This run uses the IHP SG13G2 PDK with a modified .lib file. The gates' delay, capacitance and power values were changed, so the results differ from those of the original IHP SG13G2. The other PDK files (.lef, .gds, wire RC) are unchanged.

## config.mk

```make
export PLATFORM = ihp-sg13g2
export DESIGN_NAME = data_mem_ctrl
export DESIGN_NICKNAME = d
export VERILOG_FILES = /design/src/rtl/data_mem_ctrl.sv
export SDC_FILE = /design/constraint.sdc
export NUM_CORES = 1
export LEC_CHECK = 0
export BUFFER_PORTS_ARGS = -buffer_cell sg13g2_buf_2
export CAP_MARGIN = 20
export CORE_MARGIN = 22
export CORE_UTILIZATION = 40
export CTS_CLUSTER_SIZE = 8
export DETAILED_ROUTE_END_ITERATION = 6
export GPL_TIMING_DRIVEN = 0
export LIB_FILES = /design/modified/sg13g2_stdcell_typ_1p20V_25C.lib
export PLACE_DENSITY_LB_ADDON = 0.1
export RECOVER_POWER = 50
export SYNTH_ARGS = -nofsm -noshare
export SYNTH_HDL_FRONTEND = slang
export SYNTH_SLANG_ARGS = --single-unit
```

## constraint.sdc

```tcl
create_clock -name clk -period 1.6 [get_ports clk]
set_input_delay 0.24 -clock clk [delete_from_list [all_inputs] [get_ports clk]]
set_output_delay 0.24 -clock clk [all_outputs]
set_load 0.01 [all_outputs]
```

## src/rtl/data_mem_ctrl.sv

```systemverilog
// Data-memory responder: decodes load/store requests from the core, steers byte
// lanes to a word-wide synchronous RAM, extends load results and stalls the core.
module data_mem_ctrl #(
  parameter int ADDR_W = 8
) (
  input  logic              clk,
  input  logic              rst,
  input  logic              MemRead,
  input  logic              MemWrite,
  input  logic [2:0]        funct3,
  input  logic [31:0]       addr,
  input  logic [31:0]       wdata,
  output logic [31:0]       rdata,
  output logic              stall,
  output logic              mem_fault,
  output logic [ADDR_W-1:0] mem_addr,
  output logic              mem_re,
  output logic              mem_we,
  output logic [3:0]        mem_be,
  output logic [31:0]       mem_wdata,
  input  logic [31:0]       mem_rdata
);

  typedef enum logic [2:0] {
    IDLE     = 3'd0,
    WR       = 3'd1,
    RD_ISSUE = 3'd2,
    RD_WAIT  = 3'd3,
    RESP     = 3'd4,
    ERR      = 3'd5
  } state_t;

  state_t              state_q, state_d;
  logic [31:0]         rdata_q, rdata_d;
  logic [ADDR_W-1:0]   mem_addr_q, mem_addr_d;
  logic                mem_re_q, mem_re_d;
  logic                mem_we_q, mem_we_d;
  logic [3:0]          mem_be_q, mem_be_d;
  logic [31:0]         mem_wdata_q, mem_wdata_d;
  logic [2:0]          f3_q, f3_d;
  logic [1:0]          off_q, off_d;

  logic                req;
  logic                load_legal, store_legal, aligned, req_fault;
  logic [3:0]          st_be;
  logic [31:0]         st_wdata;
  logic                unused_addr_hi;

  // Upper address bits are deliberately dropped: accesses wrap modulo RAM size.
  assign unused_addr_hi = ^addr[31:ADDR_W+2];

  function automatic logic [31:0] load_ext(input logic [2:0] f3, input logic [1:0] off,
                                           input logic [31:0] w);
    logic [7:0]  b;
    logic [15:0] h;
    case (off)
      2'd0:    b = w[7:0];
      2'd1:    b = w[15:8];
      2'd2:    b = w[23:16];
      default: b = w[31:24];
    endcase
    h = off[1] ? w[31:16] : w[15:0];
    case (f3)
      3'b000:  return {{24{b[7]}}, b};
      3'b001:  return {{16{h[15]}}, h};
      3'b100:  return {24'h0, b};
      3'b101:  return {16'h0, h};
      default: return w;
    endcase
  endfunction

  // Request decode: legality, alignment and store lane steering.
  always_comb begin
    req         = MemRead | MemWrite;
    load_legal  = (funct3 == 3'b000) || (funct3 == 3'b001) || (funct3 == 3'b010) ||
                  (funct3 == 3'b100) || (funct3 == 3'b101);
    store_legal = (funct3 == 3'b000) || (funct3 == 3'b001) || (funct3 == 3'b010);
    case (funct3[1:0])
      2'b00:   aligned = 1'b1;
      2'b01:   aligned = ~addr[0];
      2'b10:   aligned = (addr[1:0] == 2'b00);
      default: aligned = 1'b0;
    endcase
    req_fault = (MemRead & MemWrite) |
                (MemRead  & ~(load_legal  & aligned)) |
                (MemWrite & ~(store_legal & aligned));
    case (funct3[1:0])
      2'b00: begin
        st_be    = 4'b0001 << addr[1:0];
        st_wdata = {4{wdata[7:0]}};
      end
      2'b01: begin
        st_be    = addr[1] ? 4'b1100 : 4'b0011;
        st_wdata = {2{wdata[15:0]}};
      end
      default: begin
        st_be    = 4'b1111;
        st_wdata = wdata;
      end
    endcase
  end

  always_comb begin
    state_d     = state_q;
    rdata_d     = rdata_q;
    mem_addr_d  = mem_addr_q;
    mem_re_d    = 1'b0;
    mem_we_d    = 1'b0;
    mem_be_d    = mem_be_q;
    mem_wdata_d = mem_wdata_q;
    f3_d        = f3_q;
    off_d       = off_q;
    case (state_q)
      IDLE: begin
        if (req) begin
          if (req_fault) begin
            state_d = ERR;
          end else if (MemWrite) begin
            state_d     = WR;
            mem_we_d    = 1'b1;
            mem_addr_d  = addr[ADDR_W+1:2];
            mem_be_d    = st_be;
            mem_wdata_d = st_wdata;
          end else begin
            state_d    = RD_ISSUE;
            mem_re_d   = 1'b1;
            mem_addr_d = addr[ADDR_W+1:2];
            mem_be_d   = 4'b0000;
            f3_d       = funct3;
            off_d      = addr[1:0];
          end
        end
      end
      RD_ISSUE: state_d = RD_WAIT;
      RD_WAIT: begin
        state_d = RESP;
        rdata_d = load_ext(f3_q, off_q, mem_rdata);
      end
      default: state_d = IDLE;
    endcase
  end

  always_ff @(posedge clk) begin
    if (rst) begin
      state_q     <= IDLE;
      rdata_q     <= '0;
      mem_addr_q  <= '0;
      mem_re_q    <= 1'b0;
      mem_we_q    <= 1'b0;
      mem_be_q    <= '0;
      mem_wdata_q <= '0;
      f3_q        <= '0;
      off_q       <= '0;
    end else begin
      state_q     <= state_d;
      rdata_q     <= rdata_d;
      mem_addr_q  <= mem_addr_d;
      mem_re_q    <= mem_re_d;
      mem_we_q    <= mem_we_d;
      mem_be_q    <= mem_be_d;
      mem_wdata_q <= mem_wdata_d;
      f3_q        <= f3_d;
      off_q       <= off_d;
    end
  end

  // Under reset the FSM is forced to IDLE, so stall tracks the request lines.
  always_comb begin
    if (rst) stall = req;
    else     stall = ((state_q == IDLE) & req) | (state_q == RD_ISSUE) | (state_q == RD_WAIT);
  end

  assign mem_fault = (state_q == ERR);
  assign rdata     = rdata_q;
  assign mem_addr  = mem_addr_q;
  assign mem_re    = mem_re_q;
  assign mem_we    = mem_we_q;
  assign mem_be    = mem_be_q;
  assign mem_wdata = mem_wdata_q;

endmodule
```

## ihp-sg13g2_excerpts/config.mk

```make
# From ihp-sg13g2/config.mk (excerpt)
# The design's config.mk overrides what is set with ?=.
export DONT_USE_CELLS += \
sg13g2_lgcp_1 \
sg13g2_sighold \
sg13g2_slgcp_1 \
sg13g2_dfrbp_2
export IO_PLACER_V ?= Metal2
export IO_PLACER_H ?= Metal3
export MIN_ROUTING_LAYER    ?= Metal2
export MAX_ROUTING_LAYER    ?= Metal5
```

## ihp-sg13g2_excerpts/tech.lef

```lef
# From ihp-sg13g2/lef/sg13g2_tech.lef (excerpt)
LAYER Metal2
  TYPE ROUTING ;
  DIRECTION VERTICAL ;
  PITCH 0.48 ;
  WIDTH 0.20 ;
END Metal2
LAYER Metal3
  TYPE ROUTING ;
  DIRECTION HORIZONTAL ;
  PITCH 0.42 ;
  WIDTH 0.20 ;
END Metal3
LAYER Metal4
  TYPE ROUTING ;
  DIRECTION VERTICAL ;
  PITCH 0.48 ;
  WIDTH 0.20 ;
END Metal4
LAYER Metal5
  TYPE ROUTING ;
  DIRECTION HORIZONTAL ;
  PITCH 0.42 ;
  WIDTH 0.20 ;
END Metal5
# From ihp-sg13g2/lef/sg13g2_stdcell.lef (excerpt)
SITE CoreSite
  CLASS CORE ;
  SIZE 0.48 BY 3.78 ;
END CoreSite
```

## ihp-sg13g2_excerpts/setRC.tcl

```tcl
# From ihp-sg13g2/setRC.tcl (excerpt)
# Resistance in kohm and capacitance in pF, per um of wire. Final timing uses extracted values instead.
set_layer_rc -layer Metal2 -resistance 2.53519E-03 -capacitance 1.69121E-04
set_layer_rc -layer Metal3 -resistance 1.54329E-03 -capacitance 1.82832E-04
set_layer_rc -layer Metal4 -resistance 6.31424E-04 -capacitance 1.66454E-04
set_layer_rc -layer Metal5 -resistance 6.84051E-04 -capacitance 8.57431E-05
set_wire_rc -signal -resistance 2.07259E-03 -capacitance 1.73072E-04
set_wire_rc -clock -resistance 2.48603E-03 -capacitance 1.44812E-04
```

## ihp-sg13g2_excerpts/modified/cells.lib

```liberty
/* modified .lib: these are not the original PDK's values */
/* An excerpt, not the whole library; the values are the modified ones that the flow read. Cells:
   for some kinds of gate, the type with the most instances after synthesis of run 1. It also covers
   part of the worst setup path after layout of run 1. Some of that path's arcs have their delay
   table, with only the index points near the path's slews and loads. Where several tables fit an
   arc's edges, the slowest sets its delay; tables that set no delay on this path are left out. The
   other tables are samples, cut to their first index points. Everything else is left out. */
/* /design/modified/sg13g2_stdcell_typ_1p20V_25C.lib (modified) */
library (sg13g2_stdcell_typ_1p20V_25C) {
  delay_model : table_lookup;
  capacitive_load_unit (1,pf);
  leakage_power_unit : "1pW";
  time_unit : "1ns";
  voltage_unit : "1V";
  input_threshold_pct_fall : 50;
  input_threshold_pct_rise : 50;
  nom_voltage : 1.2;
  output_threshold_pct_fall : 50;
  output_threshold_pct_rise : 50;
  slew_lower_threshold_pct_fall : 20;
  slew_lower_threshold_pct_rise : 20;
  slew_upper_threshold_pct_fall : 80;
  slew_upper_threshold_pct_rise : 80;
  power_lut_template (POWER_7x7ds1) {
    variable_1 : input_transition_time;
    variable_2 : total_output_net_capacitance;
  }
  lu_table_template (TIMING_DELAY_7x7ds1) {
    variable_1 : input_net_transition;
    variable_2 : total_output_net_capacitance;
  }
  power_lut_template (passive_POWER_7x1ds1) {
    variable_1 : input_transition_time;
  }
  cell (sg13g2_a21oi_1) {
    area : 9.072;
    cell_leakage_power : 190.032;
    pin (Y) {
      direction : "output";
      function : "!((A1*A2)+B1)";
    }
    pin (A1) {
      direction : "input";
      capacitance : 0.00259197;
    }
    pin (A2) {
      direction : "input";
      capacitance : 0.00262256;
    }
    pin (B1) {
      direction : "input";
      capacitance : 0.00247533;
    }
  }
  cell (sg13g2_a221oi_1) {
    area : 14.5152;
    pin (Y) {
      direction : "output";
      function : "!((A1*A2)+(B1*B2)+C1)";
      timing () {
        related_pin : "C1";
        timing_sense : negative_unate;
        timing_type : combinational;
        when : "(!A1 * !A2 * B1 * !B2)";
        cell_rise (TIMING_DELAY_7x7ds1) {
          index_1 ("0.0186, 0.0966");
          index_2 ("0.001, 0.0234");
          values ( \
            "0.049885, 0.186866", \
            "0.0731714, 0.213348" \
          );
        }
      }
    }
    pin (A1) {
      direction : "input";
      capacitance : 0.00255123;
    }
    pin (A2) {
      direction : "input";
      capacitance : 0.00258212;
    }
    pin (B1) {
      direction : "input";
      capacitance : 0.0025151;
    }
    pin (B2) {
      direction : "input";
      capacitance : 0.00259771;
    }
    pin (C1) {
      direction : "input";
      capacitance : 0.00245607;
    }
  }
  cell (sg13g2_and3_1) {
    area : 12.7008;
    cell_leakage_power : 398.921;
    pin (X) {
      direction : "output";
      function : "(A*B*C)";
      timing () {
        related_pin : "A";
        timing_sense : positive_unate;
        timing_type : combinational;
        cell_rise (TIMING_DELAY_7x7ds1) {
          index_1 ("0.0186, 0.0966");
          index_2 ("0.001, 0.0234, 0.039");
          values ( \
            "0.0584353, 0.10758, 0.136156", \
            "0.079105, 0.128582, 0.157345" \
          );
        }
      }
    }
    pin (A) {
      direction : "input";
      capacitance : 0.00240893;
    }
    pin (B) {
      direction : "input";
      capacitance : 0.00238869;
    }
    pin (C) {
      direction : "input";
      capacitance : 0.00239636;
    }
  }
  cell (sg13g2_buf_1) {
    area : 7.2576;
    cell_leakage_power : 241.594;
    pin (X) {
      direction : "output";
      function : "A";
    }
    pin (A) {
      direction : "input";
      capacitance : 0.00289714;
    }
  }
  cell (sg13g2_buf_4) {
    area : 14.5152;
    pin (X) {
      direction : "output";
      function : "A";
      timing () {
        related_pin : "A";
        timing_sense : positive_unate;
        timing_type : combinational;
        cell_rise (TIMING_DELAY_7x7ds1) {
          index_1 ("0.0186, 0.0966, 0.174");
          index_2 ("0.001, 0.0936, 0.156");
          values ( \
            "0.0453521, 0.0937421, 0.121916", \
            "0.0720397, 0.121187, 0.149214", \
            "0.0909242, 0.141654, 0.169573" \
          );
        }
      }
    }
    pin (A) {
      direction : "input";
      capacitance : 0.00473875;
    }
  }
  cell (sg13g2_dfrbpq_1) {
    area : 48.9888;
    cell_leakage_power : 929.139;
    pin (Q) {
      direction : "output";
      function : "IQ";
      timing () {
        related_pin : "CLK";
        timing_sense : non_unate;
        timing_type : rising_edge;
        cell_rise (TIMING_DELAY_7x7ds1) {
          index_1 ("0.0186, 0.0966, 0.174");
          index_2 ("0.001, 0.0234");
          values ( \
            "0.121923, 0.172814", \
            "0.151229, 0.202568", \
            "0.171251, 0.222495" \
          );
        }
      }
    }
    pin (CLK) {
      direction : "input";
      capacitance : 0.00307434;
      internal_power () {
        rise_power (passive_POWER_7x1ds1) {
          index_1 ("0.0186, 0.0966, 0.174");
          values ( \
            "0.0100526, 0.00970106, 0.00972508" \
          );
        }
      }
    }
    pin (D) {
      direction : "input";
      capacitance : 0.00157578;
    }
    pin (RESET_B) {
      direction : "input";
      capacitance : 0.00564619;
    }
    ff (IQ,IQN) {
      clear : "RESET_B'";
      clocked_on : "CLK";
      next_state : "D";
    }
  }
  cell (sg13g2_inv_1) {
    area : 5.4432;
    cell_leakage_power : 158.138;
    pin (Y) {
      direction : "output";
      function : "!(A)";
      timing () {
        related_pin : "A";
        timing_sense : negative_unate;
        timing_type : combinational;
        cell_rise (TIMING_DELAY_7x7ds1) {
          index_1 ("0.0186, 0.0966");
          index_2 ("0.001, 0.0234, 0.039");
          values ( \
            "0.0148066, 0.0611258, 0.0922586", \
            "0.02868, 0.0917129, 0.124086" \
          );
        }
      }
    }
    pin (A) {
      direction : "input";
      capacitance : 0.00329757;
    }
  }
  cell (sg13g2_mux2_1) {
    area : 18.144;
    cell_leakage_power : 376.899;
    pin (X) {
      direction : "output";
      function : "(!S*A0)+(S*A1)";
      timing () {
        related_pin : "S";
        timing_sense : negative_unate;
        timing_type : combinational;
        when : "(A0 * !A1)";
        cell_fall (TIMING_DELAY_7x7ds1) {
          index_1 ("0.174, 0.3294, 0.6408");
          index_2 ("0.001, 0.0234");
          values ( \
            "0.193266, 0.259153", \
            "0.223782, 0.289763", \
            "0.268417, 0.334422" \
          );
        }
      }
      internal_power () {
        related_pin : "S";
        rise_power (POWER_7x7ds1) {
          index_1 ("0.0186, 0.0966, 0.174");
          index_2 ("0.001, 0.0234, 0.039");
          values ( \
            "0.00889523, 0.00926822, 0.00929517", \
            "0.00880572, 0.0091598, 0.00921703", \
            "0.00877515, 0.00905984, 0.0091202" \
          );
        }
      }
    }
    pin (A0) {
      direction : "input";
      capacitance : 0.00333666;
    }
    pin (A1) {
      direction : "input";
      capacitance : 0.00346153;
    }
    pin (S) {
      direction : "input";
      capacitance : 0.00606037;
    }
  }
  cell (sg13g2_nand2_1) {
    area : 7.2576;
    cell_leakage_power : 208.801;
    pin (Y) {
      direction : "output";
      function : "!(A*B)";
      timing () {
        related_pin : "A";
        timing_sense : negative_unate;
        timing_type : combinational;
        cell_rise (TIMING_DELAY_7x7ds1) {
          index_1 ("0.0186, 0.0966");
          index_2 ("0.001, 0.0234, 0.039");
          values ( \
            "0.0236267, 0.0903347, 0.1353", \
            "0.0454538, 0.134694, 0.181263" \
          );
        }
      }
    }
    pin (A) {
      direction : "input";
      capacitance : 0.00291479;
    }
    pin (B) {
      direction : "input";
      capacitance : 0.0030079;
    }
  }
  cell (sg13g2_nor2_1) {
    area : 7.2576;
    pin (Y) {
      direction : "output";
      function : "!(A+B)";
      timing () {
        related_pin : "B";
        timing_sense : negative_unate;
        timing_type : combinational;
        cell_fall (TIMING_DELAY_7x7ds1) {
          index_1 ("0.0186, 0.0966");
          index_2 ("0.001, 0.0234");
          values ( \
            "0.0221581, 0.074478", \
            "0.0436285, 0.120979" \
          );
        }
      }
    }
    pin (A) {
      direction : "input";
      capacitance : 0.00352719;
    }
    pin (B) {
      direction : "input";
      capacitance : 0.00338611;
    }
  }
  cell (sg13g2_nor2b_1) {
    area : 9.072;
    cell_leakage_power : 192.782;
    pin (Y) {
      direction : "output";
      function : "!(A+!B_N)";
      internal_power () {
        related_pin : "B_N";
        rise_power (POWER_7x7ds1) {
          index_1 ("0.0186, 0.0966");
          index_2 ("0.001, 0.0234");
          values ( \
            "0.00397291, 0.00412521", \
            "0.0038822, 0.00407714" \
          );
        }
      }
    }
    pin (A) {
      direction : "input";
      capacitance : 0.00339124;
    }
    pin (B_N) {
      direction : "input";
      capacitance : 0.00262848;
    }
  }
  cell (sg13g2_o21ai_1) {
    area : 9.072;
    cell_leakage_power : 303.936;
    pin (Y) {
      direction : "output";
      function : "!((A1+A2)*B1)";
      timing () {
        related_pin : "A1";
        timing_sense : negative_unate;
        timing_type : combinational;
        cell_rise (TIMING_DELAY_7x7ds1) {
          index_1 ("0.0186, 0.0966");
          index_2 ("0.001, 0.0234");
          values ( \
            "0.0528048, 0.176665", \
            "0.0753252, 0.202265" \
          );
        }
      }
    }
    pin (A1) {
      direction : "input";
      capacitance : 0.00343898;
    }
    pin (A2) {
      direction : "input";
      capacitance : 0.00340741;
    }
    pin (B1) {
      direction : "input";
      capacitance : 0.00327382;
    }
  }
  cell (sg13g2_or3_1) {
    area : 12.7008;
    cell_leakage_power : 314.561;
    pin (X) {
      direction : "output";
      function : "(A+B+C)";
      timing () {
        related_pin : "B";
        timing_sense : positive_unate;
        timing_type : combinational;
        cell_rise (TIMING_DELAY_7x7ds1) {
          index_1 ("0.0966, 0.174");
          index_2 ("0.001, 0.0234, 0.039");
          values ( \
            "0.104879, 0.174908, 0.22019", \
            "0.131587, 0.202948, 0.248186" \
          );
        }
      }
    }
    pin (A) {
      direction : "input";
      capacitance : 0.00274988;
    }
    pin (B) {
      direction : "input";
      capacitance : 0.00267929;
    }
    pin (C) {
      direction : "input";
      capacitance : 0.00254726;
    }
  }
  cell (sg13g2_tiehi) {
    area : 7.2576;
    cell_leakage_power : 88.8411;
    pin (L_HI) {
      direction : "output";
      function : "1";
    }
  }
}
```

Results with the modified .lib:
== Cells and area after synthesis of run 1, for the excerpt's cell types ==
{| class="wikitable"
|+ Cells by type
! cell !! number !! total area (sq um)
|-
| dfrbpq_1 || 86 || 4213.0
|-
| nor2b_1 || 77 || 698.5
|-
| mux2_1 || 71 || 1288.2
|-
| a21oi_1 || 47 || 426.4
|-
| inv_1 || 42 || 228.6
|-
| buf_1 || 37 || 268.5
|-
| a221oi_1 || 34 || 493.5
|-
| nand2_1 || 30 || 217.7
|-
| o21ai_1 || 24 || 217.7
|-
| nor2_1 || 22 || 159.7
|-
| or3_1 || 4 || 50.8
|-
| buf_4 || 2 || 29.0
|-
| and3_1 || 1 || 12.7
|-
| tiehi || 1 || 7.3
|-
| other types (15) || 69 || 787.1
|-
| all cells || 547 || 9098.9
|}

== Slew, load and delay along the final worst setup path of run 1 ==
With extracted wires. A load is pins plus wire; the timer also models wire resistance, so a delay can differ from the table's value at that load.

* Path kind: input-to-reg
* Arrival at the input port: 0.2400 ns

{| class="wikitable"
|+ Arcs
! cell !! timing arc !! edges !! input wire delay (ns) !! input slew (ns) !! load (pF) !! arc delay (ns)
|-
| buf_1 || A to X || rise to rise || 0.0001 || 0.0002 || 0.0230 || 0.0676
|-
| nor2_1 || B to Y || rise to fall || 0.0004 || 0.0640 || 0.0105 || 0.0631
|-
| buf_1 || A to X || fall to fall || 0.0000 || 0.0472 || 0.0432 || 0.1048
|-
| a221oi_1 || C1 to Y || fall to rise || 0.0002 || 0.0887 || 0.0042 || 0.0910
|-
| buf_1 || A to X || rise to rise || 0.0000 || 0.0987 || 0.0365 || 0.1192
|-
| or3_1 || B to X || rise to rise || 0.0001 || 0.0988 || 0.0078 || 0.1270
|-
| buf_4 || A to X || rise to rise || 0.0001 || 0.0453 || 0.0596 || 0.0848
|-
| buf_8 || A to X || rise to rise || 0.0012 || 0.0475 || 0.0247 || 0.0506
|-
| buf_1 || A to X || rise to rise || 0.0002 || 0.0170 || 0.0703 || 0.1560
|-
| mux2_1 || S to X || rise to fall || 0.0016 || 0.1855 || 0.0046 || 0.2062
|}

* Data arrival time: 1.3143 ns
* Data required time: 1.7082 ns
* Path slack: 0.3939 ns

Results with the modified .lib:
==> results of run 1 <==
==> state kept, by name (all words and copies together) (netlist names), 2 cells and up <==
| signal | flops |
|---|---|
| mem_wdata | 32 |
| mem_be | 4 |
| mem_addr | 8 |
| off_q | 2 |
| rdata | 32 |
| state_q | 3 |
| f3_q | 3 |
==> through the flow <==
step	hold slack, ns	area [um2]	utilization	instances
after detailed placement	0.2239	11450	0.5153	831
after CTS	0.1750	12250	0.5514	858
after global placement	0.2246	11160	0.5022	791
after global routing	0.1814	12100	0.5444	858
after floorplan	0.2308	9716	-	632
final	0.2016	12100	0.5444	858
==> metal layers <==
layer,wire (um),up-vias,global-route usage,share of wire
Metal5,0,-,0,0
Metal4,657,0,0,0.027
Metal3,11640,83,0.1471,0.48
Metal2,12190,2099,0.2069,0.50
Metal1,-,2482,-,-
==> worst reg2reg max path: stages (launching register included) <==
cell	delay (ns)
dfrbpq_1	0.20
buf_2	0.08
buf_1	0.16
mux4_1	0.29
a21oi_1	0.24
a221oi_1	0.12
==> cells in the mapped netlist <==
| cell | number | area (um2) |
|---|---|---|
| dfrbpq_1 | 86 | 4213 |
| nor2b_1 | 77 | 698.5 |
| mux2_1 | 71 | 1288 |
| a21oi_1 | 47 | 426.4 |
| inv_1 | 42 | 228.6 |
| buf_1 | 37 | 268.5 |
| a221oi_1 | 34 | 493.5 |
| nand2_1 | 30 | 217.7 |
| o21ai_1 | 24 | 217.7 |
| nor2_1 | 22 | 159.7 |
| nand2b_1 | 21 | 190.5 |
| a21o_1 | 11 | 139.7 |
| a22oi_1 | 8 | 86.79 |
| nand3_1 | 6 | 54.43 |
| buf_2 | 4 | 36.29 |
| buf_8 | 4 | 94.35 |
| nor3_1 | 4 | 36.29 |
| or3_1 | 4 | 50.80 |
| or2_1 | 3 | 27.22 |
| buf_4 | 2 | 29.03 |
| nor2_2 | 2 | 21.77 |
| and2_1 | 1 | 9.072 |
| and3_1 | 1 | 12.70 |
| mux4_1 | 1 | 38.10 |
| nand4_1 | 1 | 10.89 |
| nor3_2 | 1 | 16.33 |
| nor4_1 | 1 | 10.89 |
| or4_1 | 1 | 14.52 |
| tiehi | 1 | 7.258 |
==> logic make-up (layout without fill, tap and decap cells) <==
kind of cell / Yosys count / count (layout)
DFF: 86 / 86
buffers and inverters: 89 / 315
muxes: 72 / 72
AOI/OAI and AO/OA: 124 / 124
and+or+nand+nor: 175 / 175
other: 1 / 86
==> worst paths after layout <==
check,to,startpoint,depth (start not counted)
max,mem_wdata[6],funct3[1],10
min,rdata[5],mem_rdata[5],3
max reg2reg,rdata[14],off_q[1],5
min reg2reg,rdata[31],rdata[31],2
==> report_power, final <==
part / switching [mW] / total [mW] / internal, mW
clock network: 0.812 / 2.05 / 1.24
registers: 0.0271 / 2.77 / 2.74
logic: 0.330 / 0.567 / 0.237
total: 1.17 / 5.39 / 4.22
==> area by class of cell <==
class / instances / share of cell area
sequential: 86 / 0.3483
inverter: 42 / 0.01890
timing repair buffer: 199 / 0.1312
clock buffer: 17 / 0.06195
multi-input combinational: 371 / 0.3487
tie: 86 / 0.05160
buffer: 47 / 0.03480
clock inverter: 10 / 0.004500
==> results.yml, run 1 <==
sta:
  setup_ws_ns: 0.3939
  min_period_ns: 1.206
  tightestPinTransition_ns: 0.2862
  setup_viol: 0
  drv_slew: 0
  rsz0062_at_grt: "false"
  fin_tns_setup_ns: 0
  drv_fanout: 1
  fmax_mhz: 829.1
  post-route-period-util: 0.7538
  fin_skew_ns: 0.005920
  relSlewSlack: 0.8859
  hold_viol: 0
grt:
  track_usage: 0.08690
  first_global_vias: 5048
  grt_first_pass_wirelength_um: 36710
  antenna_found_initial: 0
  grt_max_degree: 17
  grt_overflow_total: 0
drt:
  wl_per_cell_um: 28.55
  drt_iter0_drc: 240
  ant_nets: 0
  first_pass_iters: 4
  vias: 4664
  via_per_inst: 5.436
  drc: 0
  wirelength_um: 24490
synthesis:
  synth_warnings: 1
  ys_seq_area_frac: 0.4630
  avgSynthCellArea_um2: 16.63
  synth_compound_area_frac: 0.1499
  synth-simple-area-share: 0.1683
  synth_xor_area_frac: 0
  syn_area_mm2: 0.009099
  synth_comb_area_leader: "simple AND/OR/NAND/NOR gates"
  ys_ff_latch: 86
  synthMuxAreaShare: 0.1458
  synthCells: 547
  ys_types: 29
placement:
  dp_worst_setup_slack_ns: 0.2876
  io_buffer_count: 159
  globalplace.congestion: 0.5662
  post-dp-hpwl_um: 20700
power:
  ir_drop_mv: 7.634
  powerDensity_mw_per_mm2: 445.5
  p_leak_nw: 1116
  p_total_mw: 5.389
finish:
  syn_to_final_growth_pct: 32.94
  drive_above_1_share: 0.1247
  regArea_mm2: 0.004213
  fill_cells: 1311
  multiInputGateArea_mm2: 0.004218
  antenna_cells: 0
  final_nets: 953
  final_cell_mix: "buf_1, dfrbpq_1, tiehi"
  final_common_cell: "buf_1"
floorplanning:
  num_rows: 39
  die_w_um: 194.8
  nWellTaps: 0
  fp.dieH_um: 194.8
  die-area_mm2: 0.03796
  start_util: 0.4095
  coreArea_mm2: 0.02222
  ios: 183
clocking:
  postCtsSetupBuffers: 0
  numCtsBuffers: 17
  insertion_delay_ns: 0.21
  postCtsHoldBufs: 0
  clock_path_buffers: 2
  root_buffer: "buf_8"
  ctsResizeCount: 0
  cts_tree: "done"
  clkSinkCount: 86
  htreeDepth: 4
  clk_pin_slew_ns: 0.02
critical_path:
  crit_slowest_cell: "mux2_1"
  startpoint_type: "input port"
  path_cells: "buf_1, nor2_1, buf_1, a221oi_1, buf_1, or3_1, buf_4, buf_8, buf_1, mux2_1"
  critPathArrivalTime_ns: 1.31
  critPathMaxStageDelay_ns: 0.21
  critPathTopFamily: "buffers and inverters"
  setup.worst_path.end_class: "flop"
  crit_buf_inv: 6
  rrSetupSlack_ns: 0.42
  critical_path_class: "in2reg"
  crit_top_cell: "buf_1"
  required_ns: 1.71
  crit_fanout: 8
min_path:
  hold_path_class: "in2reg"
job:
  max_cap_viol_count: 0
outcome:
  run_status: "finished, violations left"
  violations: "max-fanout violations"
(Power assumes the default switching activity.)
==> run 2: changes to the inputs <==
clock period = 1.2 ns   (was 1.6 ns; I/O delays follow)
Results with the modified .lib:
==> results.yml, run 2 (same netlist as run 1, synthesis figures left out) <==
outcome:
  run_status: "finished, violations left"
  violations: "max-fanout violations"
power:
  p_total_mw: 7.187
  clock_power_share: 0.381
  p_comb_frac: 0.106
  powerDensity_mw_per_mm2: 593.7
  switching_share: 0.2169
  p_int_mw: 5.627
  switchingPower_mw: 1.559
  power_frac_seq: 0.513
  p_leak_nw: 1116
  ir_drop_mv: 10.19
floorplanning:
  ios: 183
  nWellTaps: 0
  num_rows: 39
  fp.dieH_um: 194.8
  start_util: 0.4095
  die_w_um: 194.8
  die-area_mm2: 0.03796
  coreArea_mm2: 0.02222
finish:
  drive_above_1_share: 0.1270
  final_nets: 953
  multiInputGateArea_mm2: 0.004218
  final_common_cell: "buf_1"
  antenna_cells: 0
  final_cell_mix: "buf_1, dfrbpq_1, tiehi"
  final_area_mm2: 0.01211
  regArea_mm2: 0.004213
  fill_cells: 1309
  syn_to_final_growth_pct: 33.04
min_path:
  holdPathEnd: "rdata[3]"
  min_delay_path_depth: 3
  hold_path_class: "in2reg"
  hp-start: "mem_rdata[3]"
drt:
  vias: 4671
  ant_nets: 0
  drc: 0
  wirelength_um: 24480
  via_per_inst: 5.444
  wl_per_cell_um: 28.53
  first_pass_iters: 4
  drt_iter0_drc: 236
clocking:
  clock_path_buffers: 2
  htreeDepth: 4
  cts_tree: "done"
  clkSinkCount: 86
  insertion_delay_ns: 0.21
  postCtsHoldBufs: 0
  root_buffer: "buf_8"
  clk_pin_slew_ns: 0.02
  numCtsBuffers: 17
grt:
  first_global_vias: 5048
  grt_overflow_total: 0
  track_usage: 0.08690
  grt_first_pass_wirelength_um: 36710
  antenna_found_initial: 0
  grt_max_degree: 17
sta:
  relSlewSlack: 0.8860
  drv_slew: 0
  post-route-period-util: 0.9204
  fin_skew_ns: 0.005995
  drv_fanout: 1
  hold_viol: 0
  min_period_ns: 1.104
  setup_viol: 0
  rsz0062_at_grt: "false"
  fmax_mhz: 905.4
  tightestPinTransition_ns: 0.2859
placement:
  io_buffer_count: 159
  post-dp-hpwl_um: 20700
  globalplace.congestion: 0.5662
  place_area_mm2: 0.01145
critical_path:
  startpoint_type: "flop"
  rrSetupSlack_ns: 0.1
  critPathArrivalTime_ns: 1.20
  required_ns: 1.29
  critical_path_class: "reg2reg"
  r2r_cells: 8
  reg2reg_to: "rdata[29]"
  setup.worst_path.end_class: "flop"
  crit_fanout: 8
  reg2reg_from: "off_q[1]"
job:
  max_cap_viol_count: 0
[run 2: area by class of cell]
class / count / area share
buffer: 47 / 0.03537
clock buffer: 17 / 0.06190
clock inverter: 10 / 0.004496
inverter: 42 / 0.01888
multi-input combinational: 371 / 0.3485
sequential: 86 / 0.3480
tie: 86 / 0.05156
timing repair buffer: 199 / 0.1313
[run 2: metrics by stage]
| step | TNS [ns] | utilization | setup slack, ns | hold WS, ns | std cells |
|---|---|---|---|---|---|
| after floorplan | 0 | - | 0.2524 | 0.2308 | 632 |
| after global placement | 0 | 0.5022 | 0.02993 | 0.2246 | 791 |
| after detailed placement | -0.8815 | 0.5153 | -0.05239 | 0.2239 | 831 |
| after CTS | 0 | 0.5514 | 0.02873 | 0.1150 | 858 |
| after global routing | 0 | 0.5448 | 0.007185 | 0.1214 | 858 |
| final | 0 | 0.5448 | 0.09556 | 0.1415 | 858 |
[run 2: how the worst max path moves through the flow]
stage                     startpoint            to  slack, ns  depth (start not counted)
after floorplan             MemWrite       f3_q[0]       0.25                          5
after global placement     funct3[0]   mem_addr[3]       0.03                          7
after detailed placement   funct3[0]  mem_wdata[0]      -0.05                         10
after CTS                   off_q[1]     rdata[29]       0.03                          8
after global routing        off_q[1]     rdata[28]      0.007                          8
final                       off_q[1]     rdata[29]        0.1                          8
[run 2: power by group through the flow]
stage                     combinational [mW]  clock (mW)  sequential (mW)
after floorplan                        0.444           0             3.72
after global placement                 0.723           0             3.71
after detailed placement               0.765           0             3.71
after CTS                              0.768        2.79             3.69
after global routing                   0.839        2.90             3.70
final                                  0.758        2.74             3.69
[run 2: what timing repair did]
action | CTS | global route
setup endpoints to repair | 0 | 16
endpoints found under the hold margin | 0 | 0
resized for setup | 0 | 1
setup buffers | 0 | 0
[run 2: metal layers]
layer	track usage	share of wire	routed length, um	vias up
Metal1	-	-	-	2481
Metal2	0.2069	0.50	12130	2100
Metal3	0.1471	0.47	11600	90
Metal4	0	0.031	752	0
Metal5	0	0	0	-
[run 2: worst max-delay path: stages (launching register included)]
cell and delay (ns):
dfrbpq_1 0.20, buf_2 0.08, buf_2 0.10, nand3_1 0.10, a21o_1 0.12, buf_1 0.10, buf_1 0.07, buf_1 0.09
a221oi_1 0.13
==> run 3: changes to the inputs <==
PLACE_DENSITY_LB_ADDON = 0.15   (was 0.1)
Results with the modified .lib:
==> results.yml, run 3 (same netlist as run 1, synthesis figures left out) <==
critical_path:
  crit_slowest_cell: "dfrbpq_1"
  r2r_cells: 7
  crit_fanout: 8
  crit_buf_inv: 3
  critical_path_class: "reg2reg"
  critPathMaxStageDelay_ns: 0.17
  reg2reg_to: "mem_wdata[6]"
  startpoint_type: "flop"
  required_ns: 1.31
  setup.worst_path.end_class: "flop"
  reg2reg_from: "state_q[0]"
  path_cells: "nor2_1, nand4_1, or3_1, buf_4, buf_8, buf_1, mux2_1"
  critPathTopFamily: "simple AND/OR/NAND/NOR gates"
  rrSetupSlack_ns: 0.11
  critPathArrivalTime_ns: 1.19
clocking:
  postCtsHoldBufs: 0
  postCtsSetupBuffers: 0
  cts_tree: "done"
  insertion_delay_ns: 0.21
  ctsResizeCount: 0
  htreeDepth: 4
  clk_pin_slew_ns: 0.02
  clkSinkCount: 86
  clock_path_buffers: 2
  root_buffer: "buf_8"
  numCtsBuffers: 17
floorplanning:
  fp.dieH_um: 194.8
  coreArea_mm2: 0.02222
  die-area_mm2: 0.03796
  die_w_um: 194.8
  nWellTaps: 0
  start_util: 0.4095
  ios: 183
  num_rows: 39
sta:
  fin_skew_ns: 0.007481
  fmax_mhz: 920.2
  rsz0062_at_grt: "false"
  tightestPinTransition_ns: 0.2558
  drv_slew: 0
  setup_ws_ns: 0.1133
  min_period_ns: 1.087
  relSlewSlack: 0.8980
  drv_fanout: 1
  setup_viol: 0
  hold_viol: 0
  fin_tns_setup_ns: 0
  post-route-period-util: 0.9056
min_path:
  hp-start: "mem_rdata[0]"
  min_delay_path_depth: 3
  holdPathEnd: "rdata[0]"
  hold_path_class: "in2reg"
grt:
  grt_overflow_total: 0
  first_global_vias: 5089
  grt_first_pass_wirelength_um: 36680
  antenna_found_initial: 0
  grt_max_degree: 17
  track_usage: 0.08660
placement:
  dp_worst_setup_slack_ns: -0.03272
  post-dp-hpwl_um: 20380
  io_buffer_count: 159
  globalplace.congestion: 0.5679
finish:
  final_nets: 953
  syn_to_final_growth_pct: 33.14
  final_cell_mix: "buf_1, dfrbpq_1, tiehi"
  antenna_cells: 0
  final_common_cell: "buf_1"
  drive_above_1_share: 0.1294
power:
  p_leak_nw: 1111
  ir_drop_mv: 21.94
  powerDensity_mw_per_mm2: 593.3
outcome:
  violations: "max-fanout violations"
  run_status: "finished, violations left"
drt:
  ant_nets: 0
  vias: 4694
  wirelength_um: 24400
  first_pass_iters: 4
  drt_iter0_drc: 255
  drc: 0
  wl_per_cell_um: 28.44
  via_per_inst: 5.471
job:
  max_cap_viol_count: 0
## run 3: changes by cell type in the layout (fill, tap and decap cells not counted)
cell / previous run / this run
a21oi_2: 0 / 1
nor2_2: 1 / 2
nor2_1: 23 / 22
a21oi_1: 47 / 46
## run 3: per-stage QoR
stage	instances	power, mW	utilization	instance area [um2]	hold WS (ns)
5_1_grt	858	7.432	0.5452	12110	0.1200
4_1_cts	858	7.256	0.5514	12250	0.09677
2_1_floorplan	632	4.160	-	9716	0.2308
3_5_place_dp	831	4.474	0.5153	11450	0.2243
6_report	858	7.187	0.5452	12110	0.1373
3_3_place_gp	791	4.427	0.5022	11160	0.2244
## run 3: worst max path at each step
stage / startpoint / end / slack, ns / cells past startpoint
floorplan: MemWrite / f3_q[0] / 0.25 / 5
global placement: funct3[1] / mem_addr[0] / 0.07 / 7
detailed placement: funct3[1] / mem_wdata[16] / -0.03 / 10
CTS: off_q[1] / rdata[13] / 0.003 / 5
global route: state_q[0] / mem_wdata[6] / 0.05 / 7
finish: state_q[0] / mem_wdata[6] / 0.11 / 7
## run 3: cell type report
cell class,count,area (um2)
buffer,47,428.2
clock buffer,17,749.3
clock inverter,10,54.43
fill,1321,10100
inverter,42,228.6
multi-input combinational,371,4228
sequential,86,4213
tie,86,624.2
timing repair buffer,199,1589
## run 3: worst min-delay path: cells and delay by family
family | cells | cell delay, ns
buf+inv | 1 | 0.04
compound gates | 2 | 0.10
## run 3: power breakdown
| group | switching [mW] | internal (mW) | total, mW |
|---|---|---|---|
| sequential | 0.0367 | 3.65 | 3.69 |
| clock | 1.08 | 1.65 | 2.74 |
| combinational | 0.442 | 0.319 | 0.761 |
| total | 1.56 | 5.63 | 7.19 |
## run 3: routing by layer
metal / GRT usage / part of all wire / wire (um) / vias up
Metal1: - / - / - / 2486
Metal2: 0.2039 / 0.50 / 12250 / 2123
Metal3: 0.1475 / 0.47 / 11590 / 85
Metal4: 0.001046 / 0.023 / 567 / 0
Metal5: 0 / 0 / 0 / -
